Note: the PDK is modified. The flow below ran on ASAP7 with modified .lib files, in which the cells' delays, pin capacitances and power were randomly rescaled. The results are therefore not those of the original ASAP7. The other PDK files (.lef, .gds, wire RC) are unchanged.

File: config.mk
export PLATFORM = asap7
export DESIGN_NAME = dmem_port
export DESIGN_NICKNAME = d
export VERILOG_FILES = /design/src/rtl/dmem_port.sv
export SDC_FILE = /design/constraint.sdc
export NUM_CORES = 1
export LEC_CHECK = 0
export BUFFER_PORTS_ARGS = -buffer_cell BUFx2_ASAP7_75t_R
export CAP_MARGIN = 15
export CORE_AREA = 1 1 15.2 16.8
export CORNER = TC
export DETAILED_ROUTE_END_ITERATION = 7
export DIE_AREA = 0 0 16.2 17.8
export PLACE_DENSITY_LB_ADDON = 0.08
export RECOVER_POWER = 100
export SETUP_SLACK_MARGIN = 20.0
export SYNTH_ARGS = -nofsm -noshare
export SYNTH_HDL_FRONTEND = slang
export SYNTH_SLANG_ARGS = --single-unit
export TC_NLDM_LIB_FILES = /design/modified/asap7sc7p5t_AO_RVT_TT_nldm_211120.lib /design/modified/asap7sc7p5t_INVBUF_RVT_TT_nldm_220122.lib /design/modified/asap7sc7p5t_OA_RVT_TT_nldm_211120.lib /design/modified/asap7sc7p5t_SIMPLE_RVT_TT_nldm_211120.lib /design/modified/asap7sc7p5t_SEQ_RVT_TT_nldm_220123.lib
File: constraint.sdc
# times in ps, capacitances in fF
create_clock -name clk_i -period 300 [get_ports clk_i]
set_clock_uncertainty 5 [all_clocks]
set_input_delay 60 -clock clk_i [delete_from_list [all_inputs] [get_ports clk_i]]
set_output_delay 60 -clock clk_i [all_outputs]
set_load 2 [all_outputs]
File: src/rtl/dmem_port.sv
// dmem_port: load/store responder between the execute stage and a
// word-addressed, byte-enabled data memory. One request in flight at a time.
// Optional build macro: DMEM_MISALIGN_CHECK_EN rejects misaligned half/word
// requests with an error instead of issuing them to memory.
module dmem_port #(
    parameter int unsigned TIMEOUT = 15
) (
    input  logic        clk_i,
    input  logic        rst_ni,
    input  logic        req_i,
    input  logic        we_i,
    input  logic [31:0] addr_i,
    input  logic [3:0]  mask_i,
    input  logic        sext_i,
    input  logic [31:0] wdata_i,
    output logic        ready_o,
    output logic        done_o,
    output logic        err_o,
    output logic [31:0] rdata_o,
    output logic        mem_cs_o,
    output logic        mem_we_o,
    output logic [29:0] mem_addr_o,
    output logic [3:0]  mem_be_o,
    output logic [31:0] mem_wdata_o,
    input  logic        mem_ack_i,
    input  logic [31:0] mem_rdata_i
);

    typedef enum logic [1:0] {S_IDLE, S_ACCESS, S_RESP} state_e;
    typedef enum logic [1:0] {SZ_BYTE, SZ_HALF, SZ_WORD} size_e;

    // Counter only needs to reach TIMEOUT-1; the cycle that hits it is the last ACCESS cycle.
    localparam int CNT_W = (TIMEOUT > 1) ? $clog2(TIMEOUT) : 1;
    localparam bit TO_EN = (TIMEOUT != 0);
    localparam logic [CNT_W-1:0] CNT_LAST = CNT_W'((TIMEOUT == 0) ? 0 : TIMEOUT - 1);

    // Any mask other than byte/half encodings is handled as a full word.
    function automatic size_e decode_size(input logic [3:0] mask);
        case (mask)
            4'b0001: return SZ_BYTE;
            4'b0011: return SZ_HALF;
            default: return SZ_WORD;
        endcase
    endfunction

    // Lane mask shifted to the byte offset; lanes past byte 3 fall off the top.
    function automatic logic [3:0] lane_be(input size_e sz, input logic [1:0] off);
        logic [6:0] wide;
        case (sz)
            SZ_BYTE: wide = 7'b000_0001;
            SZ_HALF: wide = 7'b000_0011;
            default: wide = 7'b000_1111;
        endcase
        wide = wide << off;
        return wide[3:0];
    endfunction

    // Right-align the addressed lanes, then zero- or sign-extend to 32 bits.
    function automatic logic [31:0] load_align(input logic [31:0] rd, input logic [1:0] off,
                                               input size_e sz, input logic sext);
        logic [31:0] sh;
        sh = rd >> {off, 3'b000};
        case (sz)
            SZ_BYTE: return {{24{sext & sh[7]}}, sh[7:0]};
            SZ_HALF: return {{16{sext & sh[15]}}, sh[15:0]};
            default: return sh;
        endcase
    endfunction

    state_e           state_q, state_d;
    size_e            size_q, size_d;
    logic             we_q, we_d;
    logic             sext_q, sext_d;
    logic [1:0]       off_q, off_d;
    logic [29:0]      waddr_q, waddr_d;
    logic [3:0]       be_q, be_d;
    logic [31:0]      wdata_q, wdata_d;
    logic [31:0]      rdata_q, rdata_d;
    logic             err_q, err_d;
    logic [CNT_W-1:0] cnt_q, cnt_d;

    size_e            req_size;
    logic             misalign;

    assign req_size = decode_size(mask_i);

`ifdef DMEM_MISALIGN_CHECK_EN
    // Half needs an even address, word needs a word-aligned address.
    always_comb begin
        misalign = 1'b0;
        case (req_size)
            SZ_HALF: misalign = addr_i[0];
            SZ_WORD: misalign = (addr_i[1:0] != 2'b00);
            default: misalign = 1'b0;
        endcase
    end
`else
    assign misalign = 1'b0;
`endif

    // State register and request/response holding registers.
    always_ff @(posedge clk_i or negedge rst_ni) begin
        if (!rst_ni) begin
            state_q <= S_IDLE;
            size_q  <= SZ_BYTE;
            we_q    <= 1'b0;
            sext_q  <= 1'b0;
            off_q   <= 2'b00;
            waddr_q <= '0;
            be_q    <= '0;
            wdata_q <= '0;
            rdata_q <= '0;
            err_q   <= 1'b0;
            cnt_q   <= '0;
        end else begin
            state_q <= state_d;
            size_q  <= size_d;
            we_q    <= we_d;
            sext_q  <= sext_d;
            off_q   <= off_d;
            waddr_q <= waddr_d;
            be_q    <= be_d;
            wdata_q <= wdata_d;
            rdata_q <= rdata_d;
            err_q   <= err_d;
            cnt_q   <= cnt_d;
        end
    end

    // Next-state: accept in IDLE, wait for ack or timeout in ACCESS, pulse in RESP.
    always_comb begin
        state_d = state_q;
        size_d  = size_q;
        we_d    = we_q;
        sext_d  = sext_q;
        off_d   = off_q;
        waddr_d = waddr_q;
        be_d    = be_q;
        wdata_d = wdata_q;
        rdata_d = rdata_q;
        err_d   = err_q;
        cnt_d   = cnt_q;
        case (state_q)
            S_IDLE: begin
                if (req_i) begin
                    we_d    = we_i;
                    size_d  = req_size;
                    sext_d  = sext_i;
                    off_d   = addr_i[1:0];
                    waddr_d = addr_i[31:2];
                    be_d    = lane_be(req_size, addr_i[1:0]);
                    wdata_d = wdata_i << {addr_i[1:0], 3'b000};
                    cnt_d   = '0;
                    err_d   = misalign;
                    state_d = misalign ? S_RESP : S_ACCESS;
                end
            end
            S_ACCESS: begin
                if (mem_ack_i) begin
                    if (!we_q) begin
                        rdata_d = load_align(mem_rdata_i, off_q, size_q, sext_q);
                    end
                    err_d   = 1'b0;
                    cnt_d   = '0;
                    state_d = S_RESP;
                end else if (TO_EN && (cnt_q == CNT_LAST)) begin
                    err_d   = 1'b1;
                    cnt_d   = '0;
                    state_d = S_RESP;
                end else if (TO_EN) begin
                    cnt_d = cnt_q + CNT_W'(1);
                end
            end
            S_RESP: begin
                state_d = S_IDLE;
            end
            default: begin
                state_d = S_IDLE;
            end
        endcase
    end

    // Outputs decode straight from state so an async reset drops the strobe at once.
    assign ready_o     = (state_q == S_IDLE);
    assign done_o      = (state_q == S_RESP);
    assign err_o       = done_o & err_q;
    assign mem_cs_o    = (state_q == S_ACCESS);
    assign mem_we_o    = mem_cs_o & we_q;
    assign mem_addr_o  = waddr_q;
    assign mem_be_o    = be_q;
    assign mem_wdata_o = wdata_q;
    assign rdata_o     = rdata_q;

endmodule

File: asap7_excerpts/config.mk
# From asap7/config.mk (excerpt)
# A value set with ?= is a default, which the design's own settings replace.
export DONT_USE_CELLS          = *x1p*_ASAP7* *xp*_ASAP7*
export DONT_USE_CELLS          += SDF* ICG*
export PLACE_DENSITY ?= 0.60
export MIN_ROUTING_LAYER       ?= M2
export MIN_CLK_ROUTING_LAYER   ?= M4
export MAX_ROUTING_LAYER       ?= M7
File: asap7_excerpts/tech.lef
# From asap7/lef/asap7_tech_1x_201209.lef (excerpt)
LAYER M2
  TYPE ROUTING ;
  DIRECTION HORIZONTAL ;
  WIDTH 0.018 ;
  PITCH 0.045 0.036 ;
END M2
LAYER M3
  TYPE ROUTING ;
  DIRECTION VERTICAL ;
  PITCH 0.036 ;
  WIDTH 0.018 ;
END M3
LAYER M4
  TYPE ROUTING ;
  DIRECTION HORIZONTAL ;
  PITCH 0.048 ;
  WIDTH 0.024 ;
END M4
LAYER M5
  TYPE ROUTING ;
  DIRECTION VERTICAL ;
  PITCH 0.048 ;
  WIDTH 0.024 ;
END M5
LAYER M6
  TYPE ROUTING ;
  DIRECTION HORIZONTAL ;
  PITCH 0.064 ;
  WIDTH 0.032 ;
END M6
LAYER M7
  TYPE ROUTING ;
  DIRECTION VERTICAL ;
  PITCH 0.064 ;
  WIDTH 0.032 ;
  TYPE ROUTING ;
  DIRECTION VERTICAL ;
END M7
# From asap7/lef/asap7sc7p5t_28_R_1x_220121a.lef (excerpt)
SITE asap7sc7p5t
  CLASS CORE ;
  SIZE 0.054 BY 0.270 ;
END asap7sc7p5t
File: asap7_excerpts/setRC.tcl
# From asap7/setRC.tcl (excerpt)
# Resistance in kohm and capacitance in fF, per um of wire. Final timing uses extracted values instead.
set_layer_rc -layer M2 -resistance 4.62311E-02 -capacitance 1.84542E-01
set_layer_rc -layer M3 -resistance 3.63251E-02 -capacitance 1.53955E-01
set_layer_rc -layer M4 -resistance 2.03083E-02 -capacitance 1.89434E-01
set_layer_rc -layer M5 -resistance 1.93005E-02 -capacitance 1.71593E-01
set_layer_rc -layer M6 -resistance 1.18619E-02 -capacitance 1.76146E-01
set_layer_rc -layer M7 -resistance 1.25311E-02 -capacitance 1.47030E-01
set_wire_rc -signal -resistance 3.23151E-02 -capacitance 1.73323E-01
set_wire_rc -clock -resistance 5.13971E-02 -capacitance 1.44549E-01
File: asap7_excerpts/modified/cells.lib
/* Modified .lib (not the original ASAP7 values) */
/* Excerpt of the modified library that the flow read. Cells: for some kinds of gate, the type with
   the most total area after synthesis of run 1. It also covers part of the worst setup path after
   synthesis of run 1. Delay tables are given for some arcs of that path, cut to the rows and
   columns near its slews and loads. Of an arc's conditions, only those that set its delay on the
   path are kept. Further tables are examples, with their first few index points only. All files
   have the units and conditions of the first. Other cells, attributes and tables are omitted. */
/* /design/modified/asap7sc7p5t_AO_RVT_TT_nldm_211120.lib (modified) */
library (asap7sc7p5t_AO_RVT_TT_nldm_211120) {
  delay_model : table_lookup;
  capacitive_load_unit (1,ff);
  leakage_power_unit : "1pW";
  time_unit : "1ps";
  voltage_unit : "1V";
  nom_voltage : 0.7;
  lu_table_template (delay_template_7x7_x1) {
    variable_1 : input_net_transition;
    variable_2 : total_output_net_capacitance;
  }
  power_lut_template (power_template_7x7_x1) {
    variable_1 : input_transition_time;
    variable_2 : total_output_net_capacitance;
  }
  cell (AO21x1_ASAP7_75t_R) {
    area : 0.08748;
    leakage_power () {
      value : 112.84;
    }
    pin (Y) {
      direction : output;
      function : "(A1 * A2) + (B)";
      max_capacitance : 46.08;
      internal_power () {
        related_pin : "B";
        when : "(!A1 * !A2)";
        rise_power (power_template_7x7_x1) {
          index_1 ("5, 10, 20");
          index_2 ("0.72, 1.44, 2.88");
          values ( \
            "0.0778254, 0.080947, 0.0835026", \
            "0.0746222, 0.0775675, 0.0802171", \
            "0.0714837, 0.073966, 0.0773095" \
          );
        }
      }
    }
    pin (A1) {
      direction : input;
      capacitance : 0.650549;
    }
    pin (A2) {
      direction : input;
      capacitance : 0.666923;
    }
    pin (B) {
      direction : input;
      capacitance : 0.667762;
    }
  }
  cell (AO221x2_ASAP7_75t_R) {
    area : 0.16038;
    pin (Y) {
      direction : output;
      function : "(A1 * A2) + (B1 * B2) + (C)";
      max_capacitance : 92.16;
      timing () {
        related_pin : "C";
        timing_sense : positive_unate;
        timing_type : combinational;
        when : "(A1 * !A2 * !B1 * !B2)";
        cell_rise (delay_template_7x7_x1) {
          index_1 ("5, 10");
          index_2 ("1.44, 2.88");
          values ( \
            "16.5591, 19.3914", \
            "17.9384, 20.7706" \
          );
        }
      }
    }
    pin (A1) {
      direction : input;
      capacitance : 0.55148;
    }
    pin (A2) {
      direction : input;
      capacitance : 0.511447;
    }
    pin (B1) {
      direction : input;
      capacitance : 0.605544;
    }
    pin (B2) {
      direction : input;
      capacitance : 0.567118;
    }
    pin (C) {
      direction : input;
      capacitance : 0.563101;
    }
  }
}
/* /design/modified/asap7sc7p5t_INVBUF_RVT_TT_nldm_220122.lib (modified) */
library (asap7sc7p5t_INVBUF_RVT_TT_nldm_211120) {
  lu_table_template (delay_template_7x7_x1) {
    variable_1 : input_net_transition;
    variable_2 : total_output_net_capacitance;
  }
  cell (BUFx2_ASAP7_75t_R) {
    area : 0.0729;
    leakage_power () {
      value : 120.055;
    }
    pin (Y) {
      direction : output;
      function : "A";
      max_capacitance : 92.16;
    }
    pin (A) {
      direction : input;
      capacitance : 0.550307;
    }
  }
  cell (BUFx6f_ASAP7_75t_R) {
    area : 0.1458;
    pin (Y) {
      direction : output;
      function : "A";
      max_capacitance : 184.32;
      timing () {
        related_pin : "A";
        timing_sense : positive_unate;
        timing_type : combinational;
        cell_rise (delay_template_7x7_x1) {
          index_1 ("20, 40, 80");
          index_2 ("2.88, 5.76");
          values ( \
            "11.0463, 12.394", \
            "13.8378, 15.2268", \
            "17.6441, 19.0983" \
          );
        }
      }
    }
    pin (A) {
      direction : input;
      capacitance : 1.23896;
    }
  }
  cell (INVx1_ASAP7_75t_R) {
    area : 0.04374;
    leakage_power () {
      value : 43.485;
    }
    pin (Y) {
      direction : output;
      function : "!A";
      max_capacitance : 46.08;
      timing () {
        related_pin : "A";
        timing_sense : negative_unate;
        timing_type : combinational;
        cell_rise (delay_template_7x7_x1) {
          index_1 ("5, 10, 20");
          index_2 ("0.72, 1.44, 2.88");
          values ( \
            "6.76901, 9.64443, 15.264", \
            "8.52537, 11.3836, 16.9666", \
            "11.3613, 14.9632, 20.7413" \
          );
        }
      }
    }
    pin (A) {
      direction : input;
      capacitance : 0.626127;
    }
  }
}
/* /design/modified/asap7sc7p5t_OA_RVT_TT_nldm_211120.lib (modified) */
library (asap7sc7p5t_OA_RVT_TT_nldm_211120) {
  lu_table_template (delay_template_7x7_x1) {
    variable_1 : input_net_transition;
    variable_2 : total_output_net_capacitance;
  }
  cell (OA211x2_ASAP7_75t_R) {
    area : 0.11664;
    leakage_power () {
      value : 122.003;
    }
    pin (Y) {
      direction : output;
      function : "(A1 * B * C) + (A2 * B * C)";
      max_capacitance : 92.16;
      timing () {
        related_pin : "A1";
        timing_sense : positive_unate;
        timing_type : combinational;
        cell_rise (delay_template_7x7_x1) {
          index_1 ("5, 10, 20");
          index_2 ("1.44, 2.88");
          values ( \
            "17.7135, 20.5325", \
            "18.6622, 21.4847", \
            "20.7462, 23.5585" \
          );
        }
      }
    }
    pin (A1) {
      direction : input;
      capacitance : 0.507616;
    }
    pin (A2) {
      direction : input;
      capacitance : 0.537584;
    }
    pin (B) {
      direction : input;
      capacitance : 0.409564;
    }
    pin (C) {
      direction : input;
      capacitance : 0.420632;
    }
  }
}
/* /design/modified/asap7sc7p5t_SIMPLE_RVT_TT_nldm_211120.lib (modified) */
library (asap7sc7p5t_SIMPLE_RVT_TT_nldm_211120) {
  lu_table_template (delay_template_7x7_x1) {
    variable_1 : input_net_transition;
    variable_2 : total_output_net_capacitance;
  }
  power_lut_template (power_template_7x7_x1) {
    variable_1 : input_transition_time;
    variable_2 : total_output_net_capacitance;
  }
  cell (AND2x2_ASAP7_75t_R) {
    area : 0.08748;
    leakage_power () {
      value : 137.803;
    }
    pin (Y) {
      direction : output;
      function : "(A * B)";
      max_capacitance : 92.16;
      internal_power () {
        related_pin : "B";
        rise_power (power_template_7x7_x1) {
          index_1 ("5, 10");
          index_2 ("1.44, 2.88, 5.76");
          values ( \
            "0.134825, 0.140928, 0.147179", \
            "0.132221, 0.138257, 0.144651" \
          );
        }
      }
    }
    pin (A) {
      direction : input;
      capacitance : 0.45916;
    }
    pin (B) {
      direction : input;
      capacitance : 0.500006;
    }
  }
  cell (AND3x1_ASAP7_75t_R) {
    area : 0.08748;
    pin (Y) {
      direction : output;
      function : "(A * B * C)";
      max_capacitance : 46.08;
      timing () {
        related_pin : "C";
        timing_sense : positive_unate;
        timing_type : combinational;
        cell_rise (delay_template_7x7_x1) {
          index_1 ("20, 40");
          index_2 ("0.72, 1.44, 2.88");
          values ( \
            "21.089, 24.1123, 29.3332", \
            "23.4395, 26.5371, 31.8363" \
          );
        }
      }
    }
    pin (A) {
      direction : input;
      capacitance : 0.560267;
    }
    pin (B) {
      direction : input;
      capacitance : 0.525364;
    }
    pin (C) {
      direction : input;
      capacitance : 0.524675;
    }
  }
  cell (AND4x2_ASAP7_75t_R) {
    area : 0.11664;
    pin (Y) {
      direction : output;
      function : "(A * B * C * D)";
      max_capacitance : 92.16;
      timing () {
        related_pin : "D";
        timing_sense : positive_unate;
        timing_type : combinational;
        cell_rise (delay_template_7x7_x1) {
          index_1 ("5, 10");
          index_2 ("2.88, 5.76, 11.52");
          values ( \
            "32.8682, 39.0762, 49.6566", \
            "33.6365, 39.846, 50.4225" \
          );
        }
      }
    }
    pin (A) {
      direction : input;
      capacitance : 0.564397;
    }
    pin (B) {
      direction : input;
      capacitance : 0.523597;
    }
    pin (C) {
      direction : input;
      capacitance : 0.521249;
    }
    pin (D) {
      direction : input;
      capacitance : 0.537525;
    }
  }
  cell (NAND2x1_ASAP7_75t_R) {
    area : 0.08748;
    leakage_power () {
      value : 71.1637;
    }
    pin (Y) {
      direction : output;
      function : "(!A) + (!B)";
      max_capacitance : 46.08;
      timing () {
        related_pin : "A";
        timing_sense : negative_unate;
        timing_type : combinational;
        cell_rise (delay_template_7x7_x1) {
          index_1 ("5, 10");
          index_2 ("0.72, 1.44");
          values ( \
            "9.33939, 12.0072", \
            "10.8833, 13.6386" \
          );
        }
      }
    }
    pin (A) {
      direction : input;
      capacitance : 1.33675;
    }
    pin (B) {
      direction : input;
      capacitance : 1.33695;
    }
  }
  cell (NOR2x1_ASAP7_75t_R) {
    area : 0.08748;
    leakage_power () {
      value : 66.4709;
    }
    pin (Y) {
      direction : output;
      function : "(!A * !B)";
      max_capacitance : 46.08;
      timing () {
        related_pin : "A";
        timing_sense : negative_unate;
        timing_type : combinational;
        cell_rise (delay_template_7x7_x1) {
          index_1 ("5, 10, 20");
          index_2 ("0.72, 1.44");
          values ( \
            "9.02126, 11.7484", \
            "10.4828, 13.2314", \
            "12.8032, 15.8618" \
          );
        }
      }
    }
    pin (A) {
      direction : input;
      capacitance : 0.871183;
    }
    pin (B) {
      direction : input;
      capacitance : 0.884947;
    }
  }
  cell (OR3x1_ASAP7_75t_R) {
    area : 0.08748;
    leakage_power () {
      value : 78.0413;
    }
    pin (Y) {
      direction : output;
      function : "(A) + (B) + (C)";
      max_capacitance : 46.08;
      timing () {
        related_pin : "A";
        timing_sense : positive_unate;
        timing_type : combinational;
        cell_rise (delay_template_7x7_x1) {
          index_1 ("5, 10");
          index_2 ("0.72, 1.44, 2.88");
          values ( \
            "7.71673, 9.4917, 12.8648", \
            "8.68863, 10.4602, 13.8387" \
          );
        }
      }
    }
    pin (A) {
      direction : input;
      capacitance : 0.579679;
    }
    pin (B) {
      direction : input;
      capacitance : 0.542001;
    }
    pin (C) {
      direction : input;
      capacitance : 0.542281;
    }
  }
  cell (TIEHIx1_ASAP7_75t_R) {
    area : 0.04374;
    leakage_power () {
      value : 0.780381;
    }
    pin (H) {
      direction : output;
      function : "1";
    }
  }
  cell (XOR2x2_ASAP7_75t_R) {
    area : 0.16038;
    leakage_power () {
      value : 189.043;
    }
    pin (Y) {
      direction : output;
      function : "(A * !B) + (!A * B)";
      max_capacitance : 92.16;
      timing () {
        related_pin : "A";
        timing_sense : positive_unate;
        timing_type : combinational;
        when : "!B";
        cell_rise (delay_template_7x7_x1) {
          index_1 ("5, 10, 20");
          index_2 ("1.44, 2.88, 5.76");
          values ( \
            "19.7097, 23.0524, 28.7812", \
            "20.7419, 24.0823, 29.811", \
            "22.6557, 25.9805, 31.6892" \
          );
        }
      }
    }
    pin (A) {
      direction : input;
      capacitance : 1.04975;
    }
    pin (B) {
      direction : input;
      capacitance : 1.10812;
    }
  }
}
/* /design/modified/asap7sc7p5t_SEQ_RVT_TT_nldm_220123.lib (modified) */
library (asap7sc7p5t_SEQ_RVT_TT_nldm_220123) {
  lu_table_template (delay_template_7x7) {
    variable_1 : input_net_transition;
    variable_2 : total_output_net_capacitance;
  }
  power_lut_template (passive_power_template_7x1) {
    variable_1 : input_transition_time;
  }
  cell (DFFASRHQNx1_ASAP7_75t_R) {
    area : 0.37908;
    leakage_power () {
      value : 375.122;
    }
    pin (QN) {
      direction : output;
      function : "IQN";
      max_capacitance : 46.08;
      timing () {
        related_pin : "CLK";
        timing_sense : non_unate;
        timing_type : rising_edge;
        cell_rise (delay_template_7x7) {
          index_1 ("5, 10, 20");
          index_2 ("0.72, 1.44");
          values ( \
            "28.2073, 31.0599", \
            "29.1559, 32.0076", \
            "31.0014, 33.8626" \
          );
        }
      }
    }
    pin (CLK) {
      direction : input;
      capacitance : 0.50456;
      internal_power () {
        when : "(!D * !RESETN * !SETN * !QN)";
        rise_power (passive_power_template_7x1) {
          index_1 ("5, 10");
          values ( \
            "0.19492, 0.192799" \
          );
        }
      }
    }
    pin (D) {
      direction : input;
      capacitance : 0.61223;
    }
    pin (RESETN) {
      direction : input;
      capacitance : 0.806371;
    }
    pin (SETN) {
      direction : input;
      capacitance : 1.1766;
    }
    ff (IQN,IQNN) {
      clear : "!SETN";
      clocked_on : "CLK";
      next_state : "!D";
      preset : "!RESETN";
    }
  }
}
Results with the modified .lib:
# == Word level (Yosys, flattened, before mapping) ==
# Index checks and enable logic that the tools add are counted.
# word_totals
ff_bits,111
input_bits,106
out_inout_bits,103
word_cells,55
# classes
add_sub_neg,1
n_eq_ne,9
shifts,3
muxes,17
bitwise,5
n_reduce_logical,9
# op_table
cell,count
$pmux 32 s2,1
$shl 32x5->32,1
$shr 32x5->32,1
$pmux 4 s2,2
$mux 7,2
$mux 4,3
$pmux 2 s2,2
$shl 7x2->4,1
$eq 2x1->1 const B,3
$logic_not 2->1,3
$mux 2,3
$reduce_and 2->1,3
$reduce_and 3->1,2
$add 4x1->4 const B,1
$and 1x1->1,4
$eq 4x1->1 const B,1
$eq 4x2->1 const B,1
$eq 4x4->1 const B,1
$mux 1,3
$ne 3x1->1 const B,1
$eq 2x2->1 const B,1
$ne 2x2->1 const B,1
$pmux 1 s2,1
$reduce_bool 2->1,1
$not 1->1,1

# == Depth between registers and ports, before layout ==
# Gate-level depths: netlist of run 1.
# logic_depth
word_depth,7
depth_mapped,7
mapped_depth_nobuf,5

# == Least setup slack after synthesis of run 1 ==
# Ideal clock, no wire load.
# synth_path
kind,input port to flip-flop
start,input mem_ack_i
end,register rdata_q[21] (netlist: rdata_o[21])
setup_time_ps,10.4
arrival_ps,182.2
t_required_ps,284.6
setup_slack_ps,102.4
cell_stages,5
path_buffers,1
cell_sequence,AND4x2 -> AND3x1 -> AND4x2 -> BUFx6f -> AO221x2
# synth_via
elab_chain_len,1
# synth_lines
item,line,source
"start, declared",25,"input logic mem_ack_i,"
$reduce_and 3->1 (no line),-,
"end signal, assigned",124,rdata_q <= rdata_d;
"end, declared",78,"logic [31:0] rdata_q, rdata_d;"
# Every way passes these cells.
# A chain may end at the register's enable or synchronous reset.

# == Final worst setup path of run 1 ==
# layout_path
start,register state_q[0]
end,register size_q[0]
# layout_via
elab_chain_len,2
# layout_lines
item,line,source
"start, declared",70,"state_e state_q, state_d;"
"start signal, assigned",116,state_q <= state_d;
$logic_not 2->1,143,case (state_q)
$reduce_and 2->1 (no line),-,
"end signal, assigned",117,size_q <= size_d;
"end, declared",71,"size_e size_q, size_d;"
# Every way passes these cells.

# == The excerpt's cells in the synthesized netlist of run 1 ==
# synth_cell_usage
cell_type,count,total_area_um2
DFFASRHQNx1,111,42.078
AND2x2,95,8.311
AO21x1,86,7.523
INVx1,117,5.118
BUFx2,39,2.843
OA211x2,24,2.799
OR3x1,22,1.925
NAND2x1,20,1.750
AO221x2,10,1.604
AND3x1,18,1.575
NOR2x1,5,0.437
AND4x2,2,0.233
XOR2x2,1,0.160
BUFx6f,1,0.146
TIEHIx1,1,0.044
types not in the excerpt (14),85,10.352
all cells,637,86.897

# == Cell delays on the worst setup path before layout of run 1 ==
# Ideal clock, no wire load.
# synth_launch
kind,input port to flip-flop
port_arrival_ps,60.0
# synth_arcs
cell_type,pins,edges,in_slew_ps,load_fF,arc_delay_ps
AND4x2,D->Y,rise->rise,0.0,4.49,35.6
AND3x1,C->Y,rise->rise,24.6,0.54,20.9
AND4x2,D->Y,rise->rise,9.4,4.57,37.2
BUFx6f,A->Y,rise->rise,24.9,5.55,13.0
AO221x2,C->Y,rise->rise,7.2,0.61,15.5
# synth_path_end
arrival_ps,182.2
t_required_ps,284.6
setup_slack_ps,102.4

Results with the modified .lib:
==> results of run 1 <==
-- worst paths after layout --
path	startpoint	to	slack, ps	cells past startpoint
min in group clk_i	mem_wdata_o[29]	mem_wdata_o[29]	26	1
max	state_q[0]	size_q[0]	44	5
max in group asynchronous	rst_ni	mem_wdata_o[30]	186	2
max reg2reg	state_q[0]	size_q[0]	44	5
min	rst_ni	rdata_o[11]	13	1
min reg2reg	mem_wdata_o[29]	mem_wdata_o[29]	26	1
-- flip-flops by register name (all words and copies together), names as in the netlist, 2 cells and up --
signal and count:
rdata_o 32, mem_addr_o 30, mem_wdata_o 32, state_q 2, size_q 2, mem_be_o 4, cnt_q 4, off_q 2
-- cell usage in the layout (no fill, tap or decap) --
master	instances
BUFx2_ASAP7_75t_R	212
INVx1_ASAP7_75t_R	117
DFFASRHQNx1_ASAP7_75t_R	111
TIEHIx1_ASAP7_75t_R	111
AND2x2_ASAP7_75t_R	95
AO21x1_ASAP7_75t_R	86
OA211x2_ASAP7_75t_R	24
OR3x1_ASAP7_75t_R	22
NAND2x1_ASAP7_75t_R	20
AND3x1_ASAP7_75t_R	18
AOI21x1_ASAP7_75t_R	18
AO22x1_ASAP7_75t_R	17
OAI21x1_ASAP7_75t_R	12
OR2x2_ASAP7_75t_R	10
AO221x2_ASAP7_75t_R	10
BUFx4_ASAP7_75t_R	9
AOI22x1_ASAP7_75t_R	8
BUFx3_ASAP7_75t_R	8
AO221x1_ASAP7_75t_R	7
NOR2x1_ASAP7_75t_R	5
OA21x2_ASAP7_75t_R	5
INVx6_ASAP7_75t_R	2
INVx2_ASAP7_75t_R	2
OR4x1_ASAP7_75t_R	1
AND4x1_ASAP7_75t_R	1
NAND3x1_ASAP7_75t_R	1
AND4x2_ASAP7_75t_R	1
AOI211x1_ASAP7_75t_R	1
XOR2x2_ASAP7_75t_R	1
AO32x1_ASAP7_75t_R	1
BUFx24_ASAP7_75t_R	1
CKINVDCx6p67_ASAP7_75t_R	1
INVx3_ASAP7_75t_R	1
CKINVDCx5p33_ASAP7_75t_R	1
INVx5_ASAP7_75t_R	1
BUFx4f_ASAP7_75t_R	1
-- cells in the mapped netlist (2+ instances only) --
library cell,instances
AOI21x1_ASAP7_75t_R,18
OR2x2_ASAP7_75t_R,10
DFFASRHQNx1_ASAP7_75t_R,111
OAI21x1_ASAP7_75t_R,12
OR3x1_ASAP7_75t_R,22
OA211x2_ASAP7_75t_R,24
AND3x1_ASAP7_75t_R,18
INVx1_ASAP7_75t_R,117
NOR2x1_ASAP7_75t_R,5
INVx2_ASAP7_75t_R,2
AOI22x1_ASAP7_75t_R,8
BUFx2_ASAP7_75t_R,39
AND4x2_ASAP7_75t_R,2
AND2x2_ASAP7_75t_R,95
NAND2x1_ASAP7_75t_R,20
AO221x1_ASAP7_75t_R,7
AO21x1_ASAP7_75t_R,86
AO22x1_ASAP7_75t_R,17
AO221x2_ASAP7_75t_R,10
OA21x2_ASAP7_75t_R,5
-- cells by family (layout without fill, tap and decap cells) --
kind of cell,after synthesis,count (layout)
compound gates,189,189
buf+inv,161,356
simple gates,174,174
other cells,1,111
xor+xnor,1,1
flops,111,111
-- per-stage QoR --
step | hold slack, ps | setup slack (ps) | cell area, um^2
detailed placement | 26.5 | 63.0 | 108
CTS | 12.8 | 65.6 | 111
floorplan | 25.5 | 102 | 91.7
global placement | 26.6 | 65.6 | 108
finish | 13.1 | 44.0 | 110
global route | 11.1 | 34.6 | 110
-- final cells by class --
cell class,instances,area (um^2),share of cell area [%]
Tap cell,116,3.38,3.06
Sequential cell,111,42.1,38.1
Tie cell,111,4.86,4.40
Clock buffer,11,1.47,1.33
Timing Repair Buffer,220,16.2,14.6
Clock inverter,5,0.962,0.872
Inverter,120,5.35,4.85
Multi-Input combinational cell,364,36.2,32.7
-- layer usage --
layer  GRT usage (%)  routed length (um)  up-vias  share of wire, %
M1                 -                   -     2563                 -
M2              19.7                 753     3670                35
M3              17.5                1030      444                48
M4              3.77                 239      128                11
M5              3.40                 118        2               5.5
M6                 0                   0        0                 0
M7                 0                   0        -                 0
-- power groups by stage --
stage          Sequential (mW)  Clock, mW  Combinational, mW
2_1_floorplan            0.552          0              0.643
3_3_place_gp             0.564          0              0.946
3_5_place_dp             0.567          0              0.950
4_1_cts                  0.559      0.311              0.954
5_1_grt                  0.567      0.323              0.995
6_report                 0.557      0.305              0.944
==> impl_metrics.prom, run 1 <==
# TYPE chip_impl_metric gauge
chip_impl_info{name="run_status",value="finished, final reports clean"} 1
chip_impl_metric{name="synth_xor_area_share",unit="%"} 0.185
chip_impl_metric{name="vias_per_cell",unit=""} 6.43
chip_impl_metric{name="utilization",unit="%"} 49.8
chip_impl_metric{name="post-dp-hpwl",unit="mm"} 1.63
chip_impl_info{name="type_of_destination_of_the_critical_path",value="register"} 1
chip_impl_metric{name="power.ir.vdd_worst",unit="mV"} 3.85
chip_impl_info{name="cts_tree",value="built"} 1
chip_impl_info{name="criticalPathCategory",value="register to register"} 1
chip_impl_metric{name="crit_path_max_fanout",unit=""} 74
chip_impl_metric{name="drt.antenna.violating_nets",unit=""} 0
chip_impl_metric{name="route.detailed.drc",unit=""} 0
chip_impl_metric{name="post_cts.resized_instances",unit=""} 0
chip_impl_metric{name="io-pin-count",unit=""} 209
chip_impl_info{name="grt_setup_unrepaired",value="false"} 1
chip_impl_metric{name="clk-insertion-delay-late",unit="ps"} 38
chip_impl_metric{name="grt_pass1_wl",unit="mm"} 3.35
chip_impl_metric{name="leakage",unit="nW"} 72.8
chip_impl_metric{name="timing.critical_path.arrival",unit="ps"} 284
chip_impl_info{name="synth_area_leader_cell",value="DFFASRHQNx1_ASAP7_75t_R"} 1
chip_impl_metric{name="cts_setup_buffers",unit=""} 0
chip_impl_metric{name="ctsHoldBuffers",unit=""} 0
chip_impl_metric{name="detail_route.iter0.violations",unit=""} 148
chip_impl_metric{name="share_of_post_route_cells_with_drive_strength_above_1",unit="%"} 40.9
chip_impl_metric{name="cp.buffers_inverters",unit=""} 1
chip_impl_info{name="crit_path_cell_trace",value="AND2x2, NAND2x1, BUFx2, NOR2x1, AO22x1"} 1
chip_impl_info{name="cpMaxStageDelayCell",value="BUFx2_ASAP7_75t_R"} 1
chip_impl_metric{name="average_wire_length_per_cell_after_detail_routing",unit="um"} 2.03
chip_impl_metric{name="cap_violations",unit=""} 0
chip_impl_metric{name="die-height",unit="um"} 17.8
chip_impl_info{name="netlist_top_cells_area",value="DFFASRHQNx1_ASAP7_75t_R 48%, AND2x2_ASAP7_75t_R 9.6%, AO21x1_ASAP7_75t_R 8.7%"} 1
chip_impl_metric{name="place.port_buffers",unit=""} 208
chip_impl_metric{name="cts.clk_slew.worst_paths",unit="ps"} 23
chip_impl_metric{name="antenna_cell_count",unit=""} 0
chip_impl_metric{name="post-route-period-util",unit="%"} 85.3
chip_impl_metric{name="placed_cells",unit=""} 1042
chip_impl_info{name="dominant_combinational_cell_family_by_area_after_synthesis",value="compound AO/OA/AOI/OAI gates"} 1
chip_impl_metric{name="register_area_share_after_synthesis",unit="%"} 48.4
chip_impl_metric{name="die_width",unit="um"} 16.2
chip_impl_metric{name="crit_required",unit="ps"} 328
chip_impl_info{name="synth_flop_cell",value="DFFASRHQNx1_ASAP7_75t_R"} 1
chip_impl_metric{name="yosys.cell_types.count",unit=""} 29
chip_impl_metric{name="clockPowerShare",unit="%"} 16.9
chip_impl_metric{name="grt_pass1_vias",unit=""} 6559
chip_impl_metric{name="register_bit_count_reported_by_yosys",unit=""} 111
chip_impl_metric{name="num_cts_buffers",unit=""} 9
chip_impl_metric{name="global_route.overflow_total",unit=""} 0
chip_impl_metric{name="maxClockFrequency",unit="MHz"} 3910
chip_impl_metric{name="yosys.area_share.adder",unit="%"} 0
chip_impl_metric{name="combPwrFrac",unit="%"} 52.3
chip_impl_metric{name="post_synth_inst_count",unit=""} 637
chip_impl_metric{name="floorplan.core_area",unit="um^2"} 222
chip_impl_info{name="hold_path.class",value="input pin to asynchronous set/reset pin"} 1
chip_impl_metric{name="num-nets-final",unit=""} 1043
chip_impl_metric{name="post_synth_and_or_nand_nor_area_fraction",unit="%"} 17.7
chip_impl_metric{name="total_power",unit="mW"} 1.81
chip_impl_metric{name="netSwitchingFraction",unit="%"} 42.7
chip_impl_metric{name="grt.total_usage",unit="%"} 8.99
chip_impl_metric{name="time_the_worst_path_needs_with_i_o_delays_and_setup",unit="ps"} 256
chip_impl_metric{name="route.vias.total",unit=""} 6807
chip_impl_metric{name="postRouteWirelength",unit="mm"} 2.15
chip_impl_metric{name="final_hold_viol_count",unit=""} 0
chip_impl_metric{name="power.sequential.fraction",unit="%"} 30.8
chip_impl_metric{name="fillcell_total",unit=""} 1291
chip_impl_metric{name="setup_total_negative_slack",unit="ps"} 0
chip_impl_metric{name="synth_compound_gate_area_share",unit="%"} 23.8
chip_impl_metric{name="fp.dieArea",unit="um^2"} 288
chip_impl_metric{name="power_density",unit="nW/um^2"} 16400
chip_impl_metric{name="slew_violations",unit=""} 0
chip_impl_metric{name="final-instance-count-excl-fill",unit=""} 1058
chip_impl_metric{name="cts_num_sinks",unit=""} 111
chip_impl_metric{name="post_synthesis_average_cell_area",unit="um^2"} 0.136
chip_impl_metric{name="p_switching",unit="mW"} 0.771
chip_impl_metric{name="internal-power",unit="mW"} 1.04
chip_impl_info{name="critical_path.startpoint_type",value="register"} 1
chip_impl_metric{name="finalWeightedCongestion",unit=""} 0.603
chip_impl_metric{name="max_slew.worst_pin.slew",unit="ps"} 211
chip_impl_info{name="clock_tree_root_buffer_cell",value="BUFx4_ASAP7_75t_R"} 1
chip_impl_metric{name="syn-cell-area",unit="um^2"} 86.9
chip_impl_metric{name="setup_violations",unit=""} 0
chip_impl_metric{name="max-clock-path-buffers",unit=""} 2
chip_impl_metric{name="worst_path_largest_cell_delay",unit="ps"} 63
chip_impl_metric{name="drt-pass1-iter-count",unit=""} 4
chip_impl_info{name="cpLargestDelayFamily",value="simple AND/OR/NAND/NOR gates"} 1
chip_impl_metric{name="ctsHtreeMaxLevel",unit=""} 3
chip_impl_metric{name="floorplan.initialDensity",unit="%"} 39.2
chip_impl_metric{name="async_flop_share",unit="%"} 100
chip_impl_metric{name="top_cell_type_s_share_of_synthesized_area",unit="%"} 48.4
chip_impl_metric{name="slew-limit-headroom",unit="%"} 34.2
chip_impl_metric{name="yosysWarningCount",unit=""} 1
chip_impl_metric{name="fp-row-count",unit=""} 58
chip_impl_metric{name="grt_max_degree",unit=""} 75
chip_impl_metric{name="areaGrowthSynthToFinish",unit="%"} 27.1
(Power assumes the default switching activity.)
==> inputs of run 2 (changes only) <==
- PLACE_DENSITY: not set -> 0.76
- PLACE_DENSITY_LB_ADDON: 0.08 -> not set
Results with the modified .lib:
==> run 2 against run 1 <==
- global-route usage fell by 0.31 points
- non-clock buffer count rose by 3
- utilization shrank 0.059 points
- critical path depth rose by 2
- via count up 0.56%
- power down 1.1%
- clock power fell by 4%
- design area down 0.12%
- routed wire length down 3.6%
- hold slack gained 13 ps
- combinational power down 1%
- final cell count up 0.28%
==> impl_metrics.prom, run 2 (synthesized netlist as in run 1, its figures left out) <==
# TYPE chip_impl_metric gauge
chip_impl_metric{name="global_route.overflow_total",unit=""} 0
chip_impl_metric{name="final_hold_viol_count",unit=""} 0
chip_impl_metric{name="leakage",unit="nW"} 73.0
chip_impl_metric{name="fillcell_total",unit=""} 1210
chip_impl_metric{name="antenna_cell_count",unit=""} 0
chip_impl_metric{name="crit_path_max_fanout",unit=""} 27
chip_impl_metric{name="cts.clk_slew.worst_paths",unit="ps"} 20
chip_impl_metric{name="share_of_post_route_cells_with_drive_strength_above_1",unit="%"} 41.1
chip_impl_info{name="run_status",value="finished, final reports clean"} 1
chip_impl_metric{name="max_slew.worst_pin.slew",unit="ps"} 148
chip_impl_metric{name="route.vias.total",unit=""} 6845
chip_impl_metric{name="areaGrowthSynthToFinish",unit="%"} 26.9
chip_impl_metric{name="route.detailed.drc",unit=""} 0
chip_impl_metric{name="crit_required",unit="ps"} 321
chip_impl_metric{name="combPwrFrac",unit="%"} 52.3
chip_impl_metric{name="ctsHoldBuffers",unit=""} 0
chip_impl_info{name="layout_commonest_cell",value="BUFx2_ASAP7_75t_R"} 1
chip_impl_metric{name="die_width",unit="um"} 16.2
chip_impl_info{name="cts_tree",value="built"} 1
chip_impl_info{name="hold_path.class",value="register to register"} 1
chip_impl_metric{name="die-height",unit="um"} 17.8
chip_impl_metric{name="clk-insertion-delay-late",unit="ps"} 37
chip_impl_metric{name="power.sequential.fraction",unit="%"} 31.4
chip_impl_metric{name="netSwitchingFraction",unit="%"} 42.8
chip_impl_metric{name="fp.dieArea",unit="um^2"} 288
chip_impl_metric{name="place.port_buffers",unit=""} 208
chip_impl_metric{name="grt_pass1_wl",unit="mm"} 3.22
chip_impl_metric{name="vias_per_cell",unit=""} 6.45
chip_impl_metric{name="setup_violations",unit=""} 0
chip_impl_metric{name="setup_total_negative_slack",unit="ps"} 0
chip_impl_metric{name="detail_route.iter0.violations",unit=""} 199
chip_impl_metric{name="ctsHtreeMaxLevel",unit=""} 3
chip_impl_metric{name="finalWeightedCongestion",unit=""} 0.616
chip_impl_metric{name="maxClockFrequency",unit="MHz"} 3980
chip_impl_metric{name="power_density",unit="nW/um^2"} 16200
chip_impl_metric{name="floorplan.core_area",unit="um^2"} 222
chip_impl_metric{name="floorplan.initialDensity",unit="%"} 39.2
chip_impl_metric{name="power.ir.vdd_worst",unit="mV"} 4.18
chip_impl_metric{name="io-pin-count",unit=""} 209
chip_impl_info{name="critical_path.startpoint_type",value="register"} 1
chip_impl_metric{name="internal-power",unit="mW"} 1.02
chip_impl_metric{name="cap_violations",unit=""} 0
chip_impl_info{name="grt_setup_unrepaired",value="false"} 1
chip_impl_metric{name="slew-limit-headroom",unit="%"} 53.7
chip_impl_metric{name="grt_max_degree",unit=""} 56
chip_impl_metric{name="postRouteWirelength",unit="mm"} 2.07
chip_impl_metric{name="drt.antenna.violating_nets",unit=""} 0
chip_impl_info{name="criticalPathCategory",value="register to register"} 1
chip_impl_info{name="type_of_destination_of_the_critical_path",value="register"} 1
chip_impl_metric{name="cts_setup_buffers",unit=""} 0
chip_impl_metric{name="post-dp-hpwl",unit="mm"} 1.64
chip_impl_metric{name="post_cts.resized_instances",unit=""} 0
chip_impl_metric{name="num_cts_buffers",unit=""} 9
chip_impl_metric{name="drt-pass1-iter-count",unit=""} 4
chip_impl_metric{name="clockPowerShare",unit="%"} 16.3
chip_impl_metric{name="timing.critical_path.arrival",unit="ps"} 273
chip_impl_metric{name="cts_num_sinks",unit=""} 111
chip_impl_metric{name="num-nets-final",unit=""} 1046
chip_impl_metric{name="grt.total_usage",unit="%"} 8.69
chip_impl_metric{name="average_wire_length_per_cell_after_detail_routing",unit="um"} 1.95
chip_impl_info{name="clock_tree_root_buffer_cell",value="BUFx4_ASAP7_75t_R"} 1
chip_impl_metric{name="time_the_worst_path_needs_with_i_o_delays_and_setup",unit="ps"} 251
chip_impl_metric{name="grt_pass1_vias",unit=""} 6488
chip_impl_metric{name="p_switching",unit="mW"} 0.764
chip_impl_info{name="layout_common_cells",value="215 x BUFx2_ASAP7_75t_R, 118 x INVx1_ASAP7_75t_R, 111 x DFFASRHQNx1_ASAP7_75t_R, 111 x TIEHIx1_ASAP7_75t_R, 95 x AND2x2_ASAP7_75t_R"} 1
chip_impl_metric{name="fp-row-count",unit=""} 58
chip_impl_metric{name="finish.instance_area",unit="um^2"} 110
chip_impl_metric{name="placedInstanceArea",unit="um^2"} 108
chip_impl_metric{name="max-clock-path-buffers",unit=""} 2
chip_impl_metric{name="slew_violations",unit=""} 0
chip_impl_metric{name="post-route-period-util",unit="%"} 83.8
run 2: final cells by class:
class / instances / area [um^2] / area share [%]
tie cells: 111 / 4.86 / 4.40
repair buffers: 223 / 16.4 / 14.8
well taps: 116 / 3.38 / 3.07
inverters: 120 / 5.34 / 4.84
clock buffers: 11 / 1.33 / 1.20
flip-flops and latches: 111 / 42.1 / 38.2
clock inverters: 5 / 0.758 / 0.687
multi-input cells: 364 / 36.2 / 32.8
run 2: power groups by stage:
stage               Clock, mW  Combinational [mW]  Sequential (mW)
floorplan                   0               0.643            0.552
global placement            0               0.939            0.565
detailed placement          0               0.947            0.569
CTS                     0.295               0.949            0.562
global route            0.308               0.985            0.570
finish                  0.292               0.935            0.560
run 2: worst paths after layout:
| path | slack [ps] | depth (start not counted) | to | start |
|---|---|---|---|---|
| max reg2reg | 49 | 7 | rdata_o[23] | off_q[0] |
| min reg2reg | 26 | 1 | mem_wdata_o[27] | mem_wdata_o[27] |
| max in group asynchronous | 177 | 2 | mem_addr_o[20] | rst_ni |
| max | 49 | 7 | rdata_o[23] | off_q[0] |
| min | 26 | 1 | mem_wdata_o[27] | mem_wdata_o[27] |
| min in group asynchronous | 33 | 1 | rdata_o[23] | rst_ni |
run 2: worst max-delay path: stages (launching register included):
cell                     delay (ps)
DFFASRHQNx1_ASAP7_75t_R          31
BUFx2_ASAP7_75t_R                23
INVx1_ASAP7_75t_R                26
BUFx2_ASAP7_75t_R                32
AO21x1_ASAP7_75t_R               21
AO221x1_ASAP7_75t_R              22
AND4x2_ASAP7_75t_R               47
AO221x2_ASAP7_75t_R              27
run 2: metal layers:
layer / routed length [um] / vias to the layer above / share of wire (%) / track usage, %
M7: 0 / - / 0 / 0
M6: 0 / 0 / 0 / 0
M5: 102 / 4 / 4.9 / 3.29
M4: 304 / 104 / 15 / 4.52
M3: 945 / 486 / 46 / 16.3
M2: 717 / 3682 / 35 / 19.0
M1: - / 2569 / - / -
run 2: metrics by stage:
step / util (%) / worst slack (ps) / cells / power (mW) / hold slack (ps)
finish: 49.8 / 48.7 / 1061 / 1.79 / 26.3
CTS: 49.9 / 70.7 / 1061 / 1.81 / 26.2
global route: 49.8 / 39.4 / 1061 / 1.86 / 26.8
detailed placement: 49.0 / 68.5 / 1045 / 1.52 / 26.6
floorplan: - / 102 / 747 / 1.20 / 25.5
global placement: 49.0 / 70.4 / 1045 / 1.50 / 26.4
